[src/rtl/vdp_vram_slot_arbiter.sv]
// vdp_vram_slot_arbiter
// Shares the single 32-bit VRAM access slot per dot between the display
// fetcher, the CPU port and the command engine. dot_state sequences the slot
// as AP(3) -> FS(2) -> DL(0) -> DR(1). The grant is taken on the AP edge and
// the CPU/cmd transfer completes (ack + read capture) on the DR edge.
// Optional build macro VRAM_ARB_WATCHDOG_EN adds per-requester starvation
// counters that force a CPU/cmd slot over the display.
module vdp_vram_slot_arbiter #(
  parameter int ADDR_W       = 17,
  parameter int DATA_W       = 32,
  parameter int STARVE_LIMIT = 8
) (
  input  logic              clk,
  input  logic              reset_n,
  input  logic [1:0]        dot_state,
  input  logic              disp_active,
  input  logic [ADDR_W-1:0] disp_addr,
  input  logic              cpu_req,
  input  logic              cpu_we,
  input  logic [ADDR_W-1:0] cpu_addr,
  input  logic [DATA_W-1:0] cpu_wdata,
  output logic              cpu_ack,
  output logic [DATA_W-1:0] cpu_rdata,
  input  logic              cmd_req,
  input  logic              cmd_we,
  input  logic [ADDR_W-1:0] cmd_addr,
  input  logic [DATA_W-1:0] cmd_wdata,
  output logic              cmd_ack,
  output logic [DATA_W-1:0] cmd_rdata,
  output logic [ADDR_W-1:0] vram_addr,
  output logic              vram_we,
  output logic [DATA_W-1:0] vram_wdata,
  input  logic [DATA_W-1:0] vram_rdata,
  output logic [1:0]        slot_owner,
  output logic              starve_force
);

  typedef enum logic [1:0] {
    OWN_IDLE = 2'd0,
    OWN_DISP = 2'd1,
    OWN_CPU  = 2'd2,
    OWN_CMD  = 2'd3
  } owner_t;

  localparam logic [1:0] DS_AP = 2'd3;
  localparam logic [1:0] DS_DR = 2'd1;

  // The starvation counters are 4 bits wide, so the limit has to fit them.
  if (STARVE_LIMIT < 1 || STARVE_LIMIT > 15) begin : g_bad_limit
    $error("STARVE_LIMIT must fit the 4-bit starvation counter");
  end

  owner_t owner_q;
  owner_t rr_grant;
  owner_t grant;
  logic   last_cmd;     // 1 when the command engine was the last CPU/cmd winner
  logic   force_grant;

  assign slot_owner = owner_q;

`ifdef VRAM_ARB_WATCHDOG_EN
  logic [3:0] cpu_cnt;
  logic [3:0] cmd_cnt;
  logic       cpu_starve;
  logic       cmd_starve;
  logic       force_q;

  function automatic logic [3:0] sat_inc(input logic [3:0] v);
    return (v == 4'hF) ? v : v + 4'd1;
  endfunction

  // A requester is starving when this AP would be its STARVE_LIMIT-th loss.
  assign cpu_starve   = cpu_req && (cpu_cnt >= 4'(STARVE_LIMIT - 1));
  assign cmd_starve   = cmd_req && (cmd_cnt >= 4'(STARVE_LIMIT - 1));
  assign starve_force = force_q;
`else
  assign starve_force = 1'b0;
`endif

  // Round-robin pick between CPU and cmd; on a tie the one not served last wins.
  always_comb begin
    rr_grant = OWN_IDLE;
    if (cpu_req && cmd_req) rr_grant = last_cmd ? OWN_CPU : OWN_CMD;
    else if (cpu_req)       rr_grant = OWN_CPU;
    else if (cmd_req)       rr_grant = OWN_CMD;
  end

  // Slot winner: forced starvation slot > display > round-robin.
  always_comb begin
    grant       = rr_grant;
    force_grant = 1'b0;
    if (disp_active) grant = OWN_DISP;
`ifdef VRAM_ARB_WATCHDOG_EN
    if (cpu_starve) begin
      grant       = OWN_CPU;
      force_grant = 1'b1;
    end else if (cmd_starve) begin
      grant       = OWN_CMD;
      force_grant = 1'b1;
    end
`endif
  end

  // Slot sequencing: grant and memory command on AP, completion on DR.
  always_ff @(posedge clk or negedge reset_n) begin
    if (!reset_n) begin
      owner_q    <= OWN_IDLE;
      last_cmd   <= 1'b1;
      vram_addr  <= '0;
      vram_we    <= 1'b0;
      vram_wdata <= '0;
      cpu_ack    <= 1'b0;
      cmd_ack    <= 1'b0;
      cpu_rdata  <= '0;
      cmd_rdata  <= '0;
    end else begin
      cpu_ack <= 1'b0;
      cmd_ack <= 1'b0;
      if (dot_state == DS_AP) begin
        owner_q <= grant;
        vram_we <= 1'b0;
        case (grant)
          OWN_DISP: vram_addr <= disp_addr;
          OWN_CPU: begin
            vram_addr  <= cpu_addr;
            vram_we    <= cpu_we;
            vram_wdata <= cpu_wdata;
            last_cmd   <= 1'b0;
          end
          OWN_CMD: begin
            vram_addr  <= cmd_addr;
            vram_we    <= cmd_we;
            vram_wdata <= cmd_wdata;
            last_cmd   <= 1'b1;
          end
          default: ;
        endcase
      end else if (dot_state == DS_DR) begin
        // vram_we still reflects this slot, so it tells reads from writes.
        vram_we <= 1'b0;
        if (owner_q == OWN_CPU) begin
          cpu_ack <= 1'b1;
          if (!vram_we) cpu_rdata <= vram_rdata;
        end else if (owner_q == OWN_CMD) begin
          cmd_ack <= 1'b1;
          if (!vram_we) cmd_rdata <= vram_rdata;
        end
      end
    end
  end

`ifdef VRAM_ARB_WATCHDOG_EN
  // Starvation counters: count lost APs while requesting, clear on grant.
  always_ff @(posedge clk or negedge reset_n) begin
    if (!reset_n) begin
      cpu_cnt <= 4'd0;
      cmd_cnt <= 4'd0;
      force_q <= 1'b0;
    end else if (dot_state == DS_AP) begin
      force_q <= force_grant;
      if (grant == OWN_CPU) cpu_cnt <= 4'd0;
      else if (cpu_req)     cpu_cnt <= sat_inc(cpu_cnt);
      if (grant == OWN_CMD) cmd_cnt <= 4'd0;
      else if (cmd_req)     cmd_cnt <= sat_inc(cmd_cnt);
    end
  end
`endif

endmodule

[config.mk]
export PLATFORM = asap7
export DESIGN_NAME = vdp_vram_slot_arbiter
export DESIGN_NICKNAME = d
export VERILOG_FILES = /design/src/rtl/vdp_vram_slot_arbiter.sv
export SDC_FILE = /design/constraint.sdc
export NUM_CORES = 1
export LEC_CHECK = 0
export BUFFER_PORTS_ARGS = -buffer_cell BUFx4_ASAP7_75t_R
export CAP_MARGIN = 20
export CORE_ASPECT_RATIO = 0.7
export CORE_MARGIN = 1
export CORE_UTILIZATION = 50
export CORNER = BC
export CTS_CLUSTER_SIZE = 12
export DETAILED_ROUTE_END_ITERATION = 16
export PLACE_DENSITY = 0.85
export SYNTH_ARGS = -nofsm -noshare
export SYNTH_HDL_FRONTEND = slang
export SYNTH_SLANG_ARGS = --single-unit
[constraint.sdc]
# times in ps, capacitances in fF
create_clock -name clk -period 230 [get_ports clk]
set_input_delay 11.5 -clock clk [delete_from_list [all_inputs] [get_ports clk]]
set_output_delay 11.5 -clock clk [all_outputs]
set_load 1 [all_outputs]
==> impl_metrics.toml, run 1 <==
[outcome]
outcome = "finished, final reports clean"

[power]
power.density_nw_per_um2 = 23900
static-leakage-power_uw = 0.0883
ir_drop_v = 0.0180

[final_layout]
fin_area_um2 = 154
fin_nets = 1499
stdcell_count = 1437
diodes = 0
fillers = 547
drive_above_1_share_pct = 64.4
fin_util_pct = 86.5
area_growth_pct = 68.7

[logic_synthesis]
ys_ff_latch = 119
synth.largest_area_cell = "DFFASRHQNx1"
yosysWarnings = 1
netlist_area_um2 = 91.4
synth.area.top_cells = "DFFASRHQNx1 (49%), NAND2x1 (9.5%), OA21x2 (9.4%), OA31x2 (7.7%), AND2x2 (6.2%)"
netlist-cell-type-count = 25
avgSynthCellArea_um2 = 0.149
syn_inst = 613
yosys-top-cells-count = "DFFASRHQNx1 (119), INVx1 (119), NAND2x1 (99)"
synthFlopType = "DFFASRHQNx1"
yosysSeqAreaShare_pct = 49.4
synth_top_area_share_pct = 49.4
synthArstFlopShare_pct = 100

[cts]
clock_path_buffers = 2
clock_latency_ps = 64
cts_tree = "done"
clock-sinks = 119
cts-resized-gates = 0
htree_levels = 4
cts_root_buf = "BUFx4"
cts_buffers = 17
clk_pin_slew_ps = 11

[route]
drc = 0
dr_wl_m4_um = 537
vias_per_cell = 6.43
drtAntennaViolNets = 0
wirelength_um = 3120
route.layer.m2.wl_um = 904
vias = 9241
top_layer = "M5"
drtIter0Drc = 151
first_pass_iters = 3
wire_per_inst_um = 2.17
m3_length_um = 1540

[global_route]
grt_max_degree = 44
grt_pass1_wl_um = 4110
grt_overflow = 0
grt_use_total_pct = 13.5
first_global_vias = 7914

[critical_path]
path_cells = "INVx3, OR5x2, BUFx3, NAND2x1, OA21x2, BUFx2"
cp_slowest_cell = "DFFASRHQNx1"
cp-start-kind = "flop"
cp.arrival_ps = 266
cp.required_ps = 277
path_class = "reg -> reg"
cp_slowest_stage_delay_ps = 52
crit_path_start = "slot_owner[0]$_DFFE_PN0P_"
r2r_start = "slot_owner[0]$_DFFE_PN0P_"
endpoint_kind = "flop"
cp_max_fo = 23

[timing]
setup_violations = 0
final.min_clock_period_ps = 219
skew_ps = 6.29
fin_crit_sh_pct = 95.3
finalMaxSlewViolations = 0
fmax_mhz = 4560
relSlewSlack_pct = 46.9
rsz0062_at_grt = "false"
hold_viol = 0
fin_setup_tns_ps = 0
worst_slew_pin_slew_ps = 170

[floorplan]
fp.dieArea_um2 = 242
core_um2 = 178
ios = 275
die_h_um = 13.3
rows = 41
chipWidth_um = 18.2
start_util_pct = 51.3

[placed_design]
dp.cells = 1064
hpwl_um = 1670
placed_area_um2 = 124
gp_congestion = 0.563
numPortBuffers = 273

[worst_hold_path]
hp-class = "in -> reg"
hold_path.startpoint = "dot_state[0]"

[job]
maxCapViolations = 0
==> cell usage in the layout, fill, tap and decap left out <==
cell type,count
TIEHIx1,119
AO211x2,1
OA211x2,2
INVx5,3
INVx4,2
BUFx2,342
BUFx10,16
OR3x2,1
OR5x2,2
NAND2x1,99
BUFx4,274
AND2x2,65
OR4x1,1
BUFx12,2
BUFx3,11
INVx3,5
BUFx6f,6
INVx1,119
BUFx8,3
AO222x2,17
AO21x1,17
OA31x2,32
TIELOx1,1
OR3x1,2
OA21x2,84
AO22x1,2
DFFASRHQNx1,119
AND4x1,1
OAI21x1,1
NOR2x1,1
INVx2,5
==> sequential cells by signal, indices dropped and copies added, names as in the netlist <==
register    count
cmd_ack         1
cpu_rdata      32
cmd_rdata      32
vram_wdata     32
slot_owner      2
last_cmd        1
cpu_ack         1
vram_addr      17
vram_we         1
==> metrics by stage <==
step	hold WS (ps)	total power, uW	setup WS [ps]
2_1_floorplan	-14.3	1900	65.4
3_3_place_gp	26.0	2460	39.6
3_5_place_dp	27.1	2470	35.4
4_1_cts	-17.2	3540	21.0
5_1_grt	0.159	3770	8.19
6_report	4.08	3680	10.9
==> path summary, 6_finish.rpt <==
kind	endpoint	slack, ps	cells after the start
worst max-delay path	cpu_rdata[29]$_DFFE_PN0P_	11	6
worst min-delay path	slot_owner[0]$_DFFE_PN0P_	4	5
worst max register to register	cpu_rdata[29]$_DFFE_PN0P_	11	6
worst min register to register	slot_owner[1]$_DFFE_PN0P_	45	1
max in group asynchronous	last_cmd$_DFFE_PN1P_	115	5
min in group asynchronous	vram_wdata[31]$_DFFE_PN0P_	8	5
==> cell type report <==
type | instances | area [um^2] | share of cell area, %
clock buffer | 22 | 4.36 | 2.83
clock inverter | 9 | 0.773 | 0.501
inverter | 125 | 5.57 | 3.61
multi-input combinational | 328 | 36.1 | 23.4
sequential | 119 | 45.1 | 29.3
tap | 82 | 2.39 | 1.55
tie | 120 | 5.25 | 3.41
timing repair buffer | 632 | 54.6 | 35.4
==> worst max-delay path: cells and delay by family (launching register included) <==
kind,cells,cell delay [ps]
compound gates,1,17
buf+inv,3,57
flops,1,52
simple gates,2,66
==> cell families after synthesis <==
logic type | Yosys count | share of synthesized area, %
other | 2 | 0.0957
AND/OR/NAND/NOR | 172 | 16.6
AO/OA/AOI/OAI | 156 | 22.8
flip-flops | 119 | 49.4
buffers and inverters | 164 | 11.1
==> where the power goes <==
part           switching (uW)  internal (uW)  leakage [uW]
combinational             518           1000        0.0690
sequential                183           1060        0.0146
clock                     362            550       0.00469
total                    1060           2610        0.0883
==> routing by layer <==
metal  GRT usage, %  up-vias
M5             4.20        0
M2             27.3     4785
M7                0        -
M6                0        0
M3             26.7      998
M1                -     3280
M4             8.46      178
==> what timing repair did <==
action                    CTS  global route
hold endpoints to repair  162            51
hold buffers              220           122
setup buffers               0             0
No activity file was read; power rests on OpenSTA's default activity.
==> run 2: changes to the inputs <==
- REMOVE_ABC_BUFFERS: not set -> 1
==> impl_metrics.toml, run 2 (synthesis gave the netlist of run 1 again) <==
[critical_path]
reg2reg_depth = 5
cp_slowest_cell = "DFFASRHQNx1"
cp_max_fo = 64
ff2ff_setup_slack_ps = 13
cp_slowest_stage_delay_ps = 52
endpoint_kind = "flop"
cp.arrival_ps = 264
cp.required_ps = 277
path_class = "reg -> reg"
path_cells = "OR5x2, BUFx6f, NAND2x1, OA21x2, BUFx2"
cp-start-kind = "flop"

[cts]
cts_buffers = 17
clock_latency_ps = 61
hold_buffers = 220
clk_pin_slew_ps = 12
cts_tree = "done"
cts_root_buf = "BUFx4"
cts_setup_buffers = 0
clock-sinks = 119
clock_path_buffers = 2
cts-resized-gates = 0
htree_levels = 4

[floorplan]
chipWidth_um = 18.2
start_util_pct = 51.3
rows = 41
core_um2 = 178
ios = 275
die_h_um = 13.3
fp.dieArea_um2 = 242

[route]
drc = 0
dr_wl_m4_um = 537
wirelength_um = 3120
drtAntennaViolNets = 0
vias = 9202
wire_per_inst_um = 2.17
vias_per_cell = 6.42
route.layer.m2.wl_um = 925
first_pass_iters = 4
m3_length_um = 1520
drtIter0Drc = 197

[power]
power.density_nw_per_um2 = 23900
clkPwrFrac_pct = 24.8
p_comb_share_pct = 41.3
netSwitchingFraction_pct = 29.4
power.internal_uw = 2600
pwr-share-seq_pct = 33.9
ir_drop_v = 0.0183
static-leakage-power_uw = 0.0877
p_sw_uw = 1080

[timing]
relSlewSlack_pct = 46.2
final.min_clock_period_ps = 217
finalMaxSlewViolations = 0
hold_viol = 0
setup_violations = 0
skew_ps = 3.21
worst_slew_pin_slew_ps = 172
rsz0062_at_grt = "false"
fmax_mhz = 4610
fin_crit_sh_pct = 94.3
fin_setup_tns_ps = 0

[final_layout]
reg.largest.list = "cmd_rdata x32, cpu_rdata x32, vram_wdata x32"
area_growth_pct = 68.5
fin_nets = 1495
fin_util_pct = 86.4
diodes = 0
layout_commonest_cell = "BUFx2"
fillers = 601
multi_input_area_um2 = 36.1
drive_above_1_share_pct = 64.3
fin_area_um2 = 154
seqCellArea_um2 = 45.1
layout_common_cells = "BUFx2 (343), BUFx4 (274), INVx1 (119), DFFASRHQNx1 (119), TIEHIx1 (119)"
stdcell_count = 1434

[job]
maxCapViolations = 0

[global_route]
grt_pass1_wl_um = 4040
grt_overflow = 0
grt_use_total_pct = 13.2
grt_max_degree = 65
first_global_vias = 8008

[worst_hold_path]
hp-class = "in -> async"

[placed_design]
hpwl_um = 1660
gp_congestion = 0.559
numPortBuffers = 273
dp.cells = 1059
placed_area_um2 = 124

[outcome]
outcome = "finished, final reports clean"
[run 2: layout make-up]
class | instances | share of cell area, %
multi-input cells | 328 | 23.4
well taps | 82 | 1.55
tie cells | 120 | 3.41
flip-flops and latches | 119 | 29.3
repair buffers | 628 | 35.2
inverters | 125 | 3.62
clock buffers | 21 | 2.72
clock inverters | 11 | 0.795
[run 2: routing by layer]
layer | GRT usage, % | vias to the layer above | share of wire, %
M1 | - | 3273 | -
M2 | 27.7 | 4802 | 30
M3 | 25.4 | 969 | 49
M4 | 8.01 | 158 | 17
M5 | 4.32 | 0 | 4.3
M6 | 0 | 0 | 0
M7 | 0 | - | 0
[run 2: power by group through the flow]
stage	clock network, uW	registers, uW	logic (uW)
global route	942	1260	1580
detailed placement	0	1250	1230
global placement	0	1250	1210
CTS	907	1240	1410
finish	914	1250	1520
floorplan	0	1220	655
[run 2: metrics by stage]
stage	hold slack, ps	power (uW)	setup slack (ps)
floorplan	-14.3	1880	-64.0
global placement	28.2	2460	44.0
detailed placement	27.3	2470	45.4
CTS	-17.5	3550	30.1
global route	2.09	3780	13.6
finish	4.23	3690	13.1
[run 2: path summary, 6_finish.rpt]
| check | startpoint | endpoint |
|---|---|---|
| min in group clk | disp_active | slot_owner[0]$_DFFE_PN0P_ |
| min reg2reg | slot_owner[1]$_DFFE_PN0P_ | slot_owner[1]$_DFFE_PN0P_ |
| max in group asynchronous | reset_n | last_cmd$_DFFE_PN1P_ |
| max | slot_owner[0]$_DFFE_PN0P_ | cmd_rdata[27]$_DFFE_PN0P_ |
| max reg2reg | slot_owner[0]$_DFFE_PN0P_ | cmd_rdata[27]$_DFFE_PN0P_ |
| min | reset_n | cpu_rdata[3]$_DFFE_PN0P_ |
[run 2: worst max-delay path: cells and delay by family, from the launching register on]
family          cells  cell delay, ps
simple gates        2              65
buf+inv             2              45
flops               1              52
compound gates      1              19
==> run 3: changes to the inputs <==
- CAP_MARGIN: 20 -> not set
- CORE_UTILIZATION: 50 -> 46
- PLACE_DENSITY: 0.85 -> 0.8
- RECOVER_POWER: not set -> 100
==> impl_metrics.toml, run 3 (synthesis gave the netlist of run 1 again) <==
[outcome]
outcome = "finished, final reports clean"

[critical_path]
r2r_start = "slot_owner[0]$_DFFE_PN0P_"
path_class = "reg -> reg"
path_cells = "OR5x2, BUFx2, NAND2x1, OA21x2, BUFx2"
cp_slowest_cell = "OR5x2"
cp-start-kind = "flop"
cp.required_ps = 276
reg2reg_depth = 5
cp.arrival_ps = 266
endpoint_kind = "flop"
cp_slowest_stage_delay_ps = 61
ff2ff_setup_slack_ps = 10
critPathMostFrequentCell = "BUFx2"
cp_max_fo = 16
crit_path_start = "slot_owner[0]$_DFFE_PN0P_"
r2r_end = "cmd_rdata[29]$_DFFE_PN0P_"

[route]
first_pass_iters = 4
wire_per_inst_um = 2.07
drtAntennaViolNets = 0
vias_per_cell = 6.25
drc = 0
vias = 9028
drtIter0Drc = 187
wirelength_um = 2990

[final_layout]
fin_nets = 1501
diodes = 0
layout_commonest_cell = "BUFx2"
reg.largest.list = "cmd_rdata x32, cpu_rdata x32, vram_wdata x32"
fin_area_um2 = 155
fillers = 731
layout_common_cells = "BUFx2 (352), BUFx4 (274), INVx1 (120), DFFASRHQNx1 (119), TIEHIx1 (119)"
area_growth_pct = 69.3
drive_above_1_share_pct = 64.4
fin_util_pct = 79.3

[placed_design]
placed_area_um2 = 124
numPortBuffers = 273
hpwl_um = 1760
gp_congestion = 0.561
dpl_worst_slack_ps = 39.8

[global_route]
grt_max_degree = 52
grt_overflow = 0
first_global_vias = 7951
grt_use_total_pct = 12.3
grt_pass1_wl_um = 4100

[power]
power.density_nw_per_um2 = 23500
static-leakage-power_uw = 0.0880
ir_drop_v = 0.0107

[cts]
htree_levels = 4
cts_tree = "done"
clock_latency_ps = 62
cts_root_buf = "BUFx4"
clock-sinks = 119
clk_pin_slew_ps = 14
clock_path_buffers = 2
cts_buffers = 17
cts_setup_buffers = 0

[floorplan]
chipWidth_um = 18.8
start_util_pct = 46.9
ios = 275
core_um2 = 195
fp.dieArea_um2 = 260
rows = 43
die_h_um = 13.8

[timing]
skew_ps = 3.96
rsz0062_at_grt = "false"
relSlewSlack_pct = 37.6
fin_setup_tns_ps = 0
setup_violations = 0
fmax_mhz = 4540
finalMaxSlewViolations = 0
hold_viol = 0
fin_crit_sh_pct = 95.7
final.min_clock_period_ps = 220
setup_ws_ps = 9.83
worst_slew_pin_slew_ps = 200
fin_hold_ws_ps = 1.21

[worst_hold_path]
hp-class = "in -> async"

[job]
maxCapViolations = 0
[run 3: cell type report]
| cell class | instances | area [um^2] | area share (%) |
|---|---|---|---|
| clock buffer | 19 | 3.67 | 2.38 |
| clock inverter | 13 | 1.95 | 1.26 |
| inverter | 125 | 5.55 | 3.59 |
| multi-input combinational | 328 | 36.1 | 23.3 |
| sequential | 119 | 45.1 | 29.2 |
| tap | 86 | 2.51 | 1.62 |
| tie | 120 | 5.25 | 3.39 |
| timing repair buffer | 634 | 54.6 | 35.3 |
[run 3: per-stage QoR]
| step | instances | total power (uW) |
|---|---|---|
| detailed placement | 1070 | 2480 |
| finish | 1444 | 3640 |
| global route | 1444 | 3740 |
| CTS | 1323 | 3530 |
| floorplan | 692 | 1880 |
| global placement | 1070 | 2470 |
[run 3: worst max path at each step]
stage / endpoint / slack (ps) / cells after the start
6_report: cmd_rdata[29]$_DFFE_PN0P_ / 10 / 5
5_1_grt: cmd_rdata[29]$_DFFE_PN0P_ / 8 / 5
4_1_cts: cmd_rdata[13]$_DFFE_PN0P_ / 24 / 5
3_5_place_dp: cmd_rdata[2]$_DFFE_PN0P_ / 40 / 4
3_3_place_gp: cmd_rdata[27]$_DFFE_PN0P_ / 42 / 4
2_1_floorplan: vram_wdata[0]$_DFFE_PN0P_ / -64 / 3
[run 3: where the power goes]
group | internal [uW] | leakage (uW) | total, uW | switching [uW]
logic | 1000 | 0.0688 | 1510 | 509
registers | 1060 | 0.0146 | 1250 | 189
clock network | 487 | 0.00453 | 880 | 392
[run 3: worst max-delay path, delay by kind of cell (launching register included)]
| kind | cells | cell delay (ps) |
|---|---|---|
| buf+inv | 2 | 54 |
| compound gates | 1 | 17 |
| flops | 1 | 53 |
| simple gates | 2 | 77 |
[run 3: timing repair]
item	4_1_cts	5_1_grt
hold endpoints to repair	171	52
resized for setup	0	0
hold buffers	221	121
[run 3: metal layers]
| metal | GRT usage [%] | routed length [um] |
|---|---|---|
| M7 | 0 | 0 |
| M6 | 0 | 0 |
| M5 | 3.59 | 105 |
| M4 | 7.63 | 495 |
| M3 | 22.9 | 1420 |
| M2 | 26.9 | 968 |
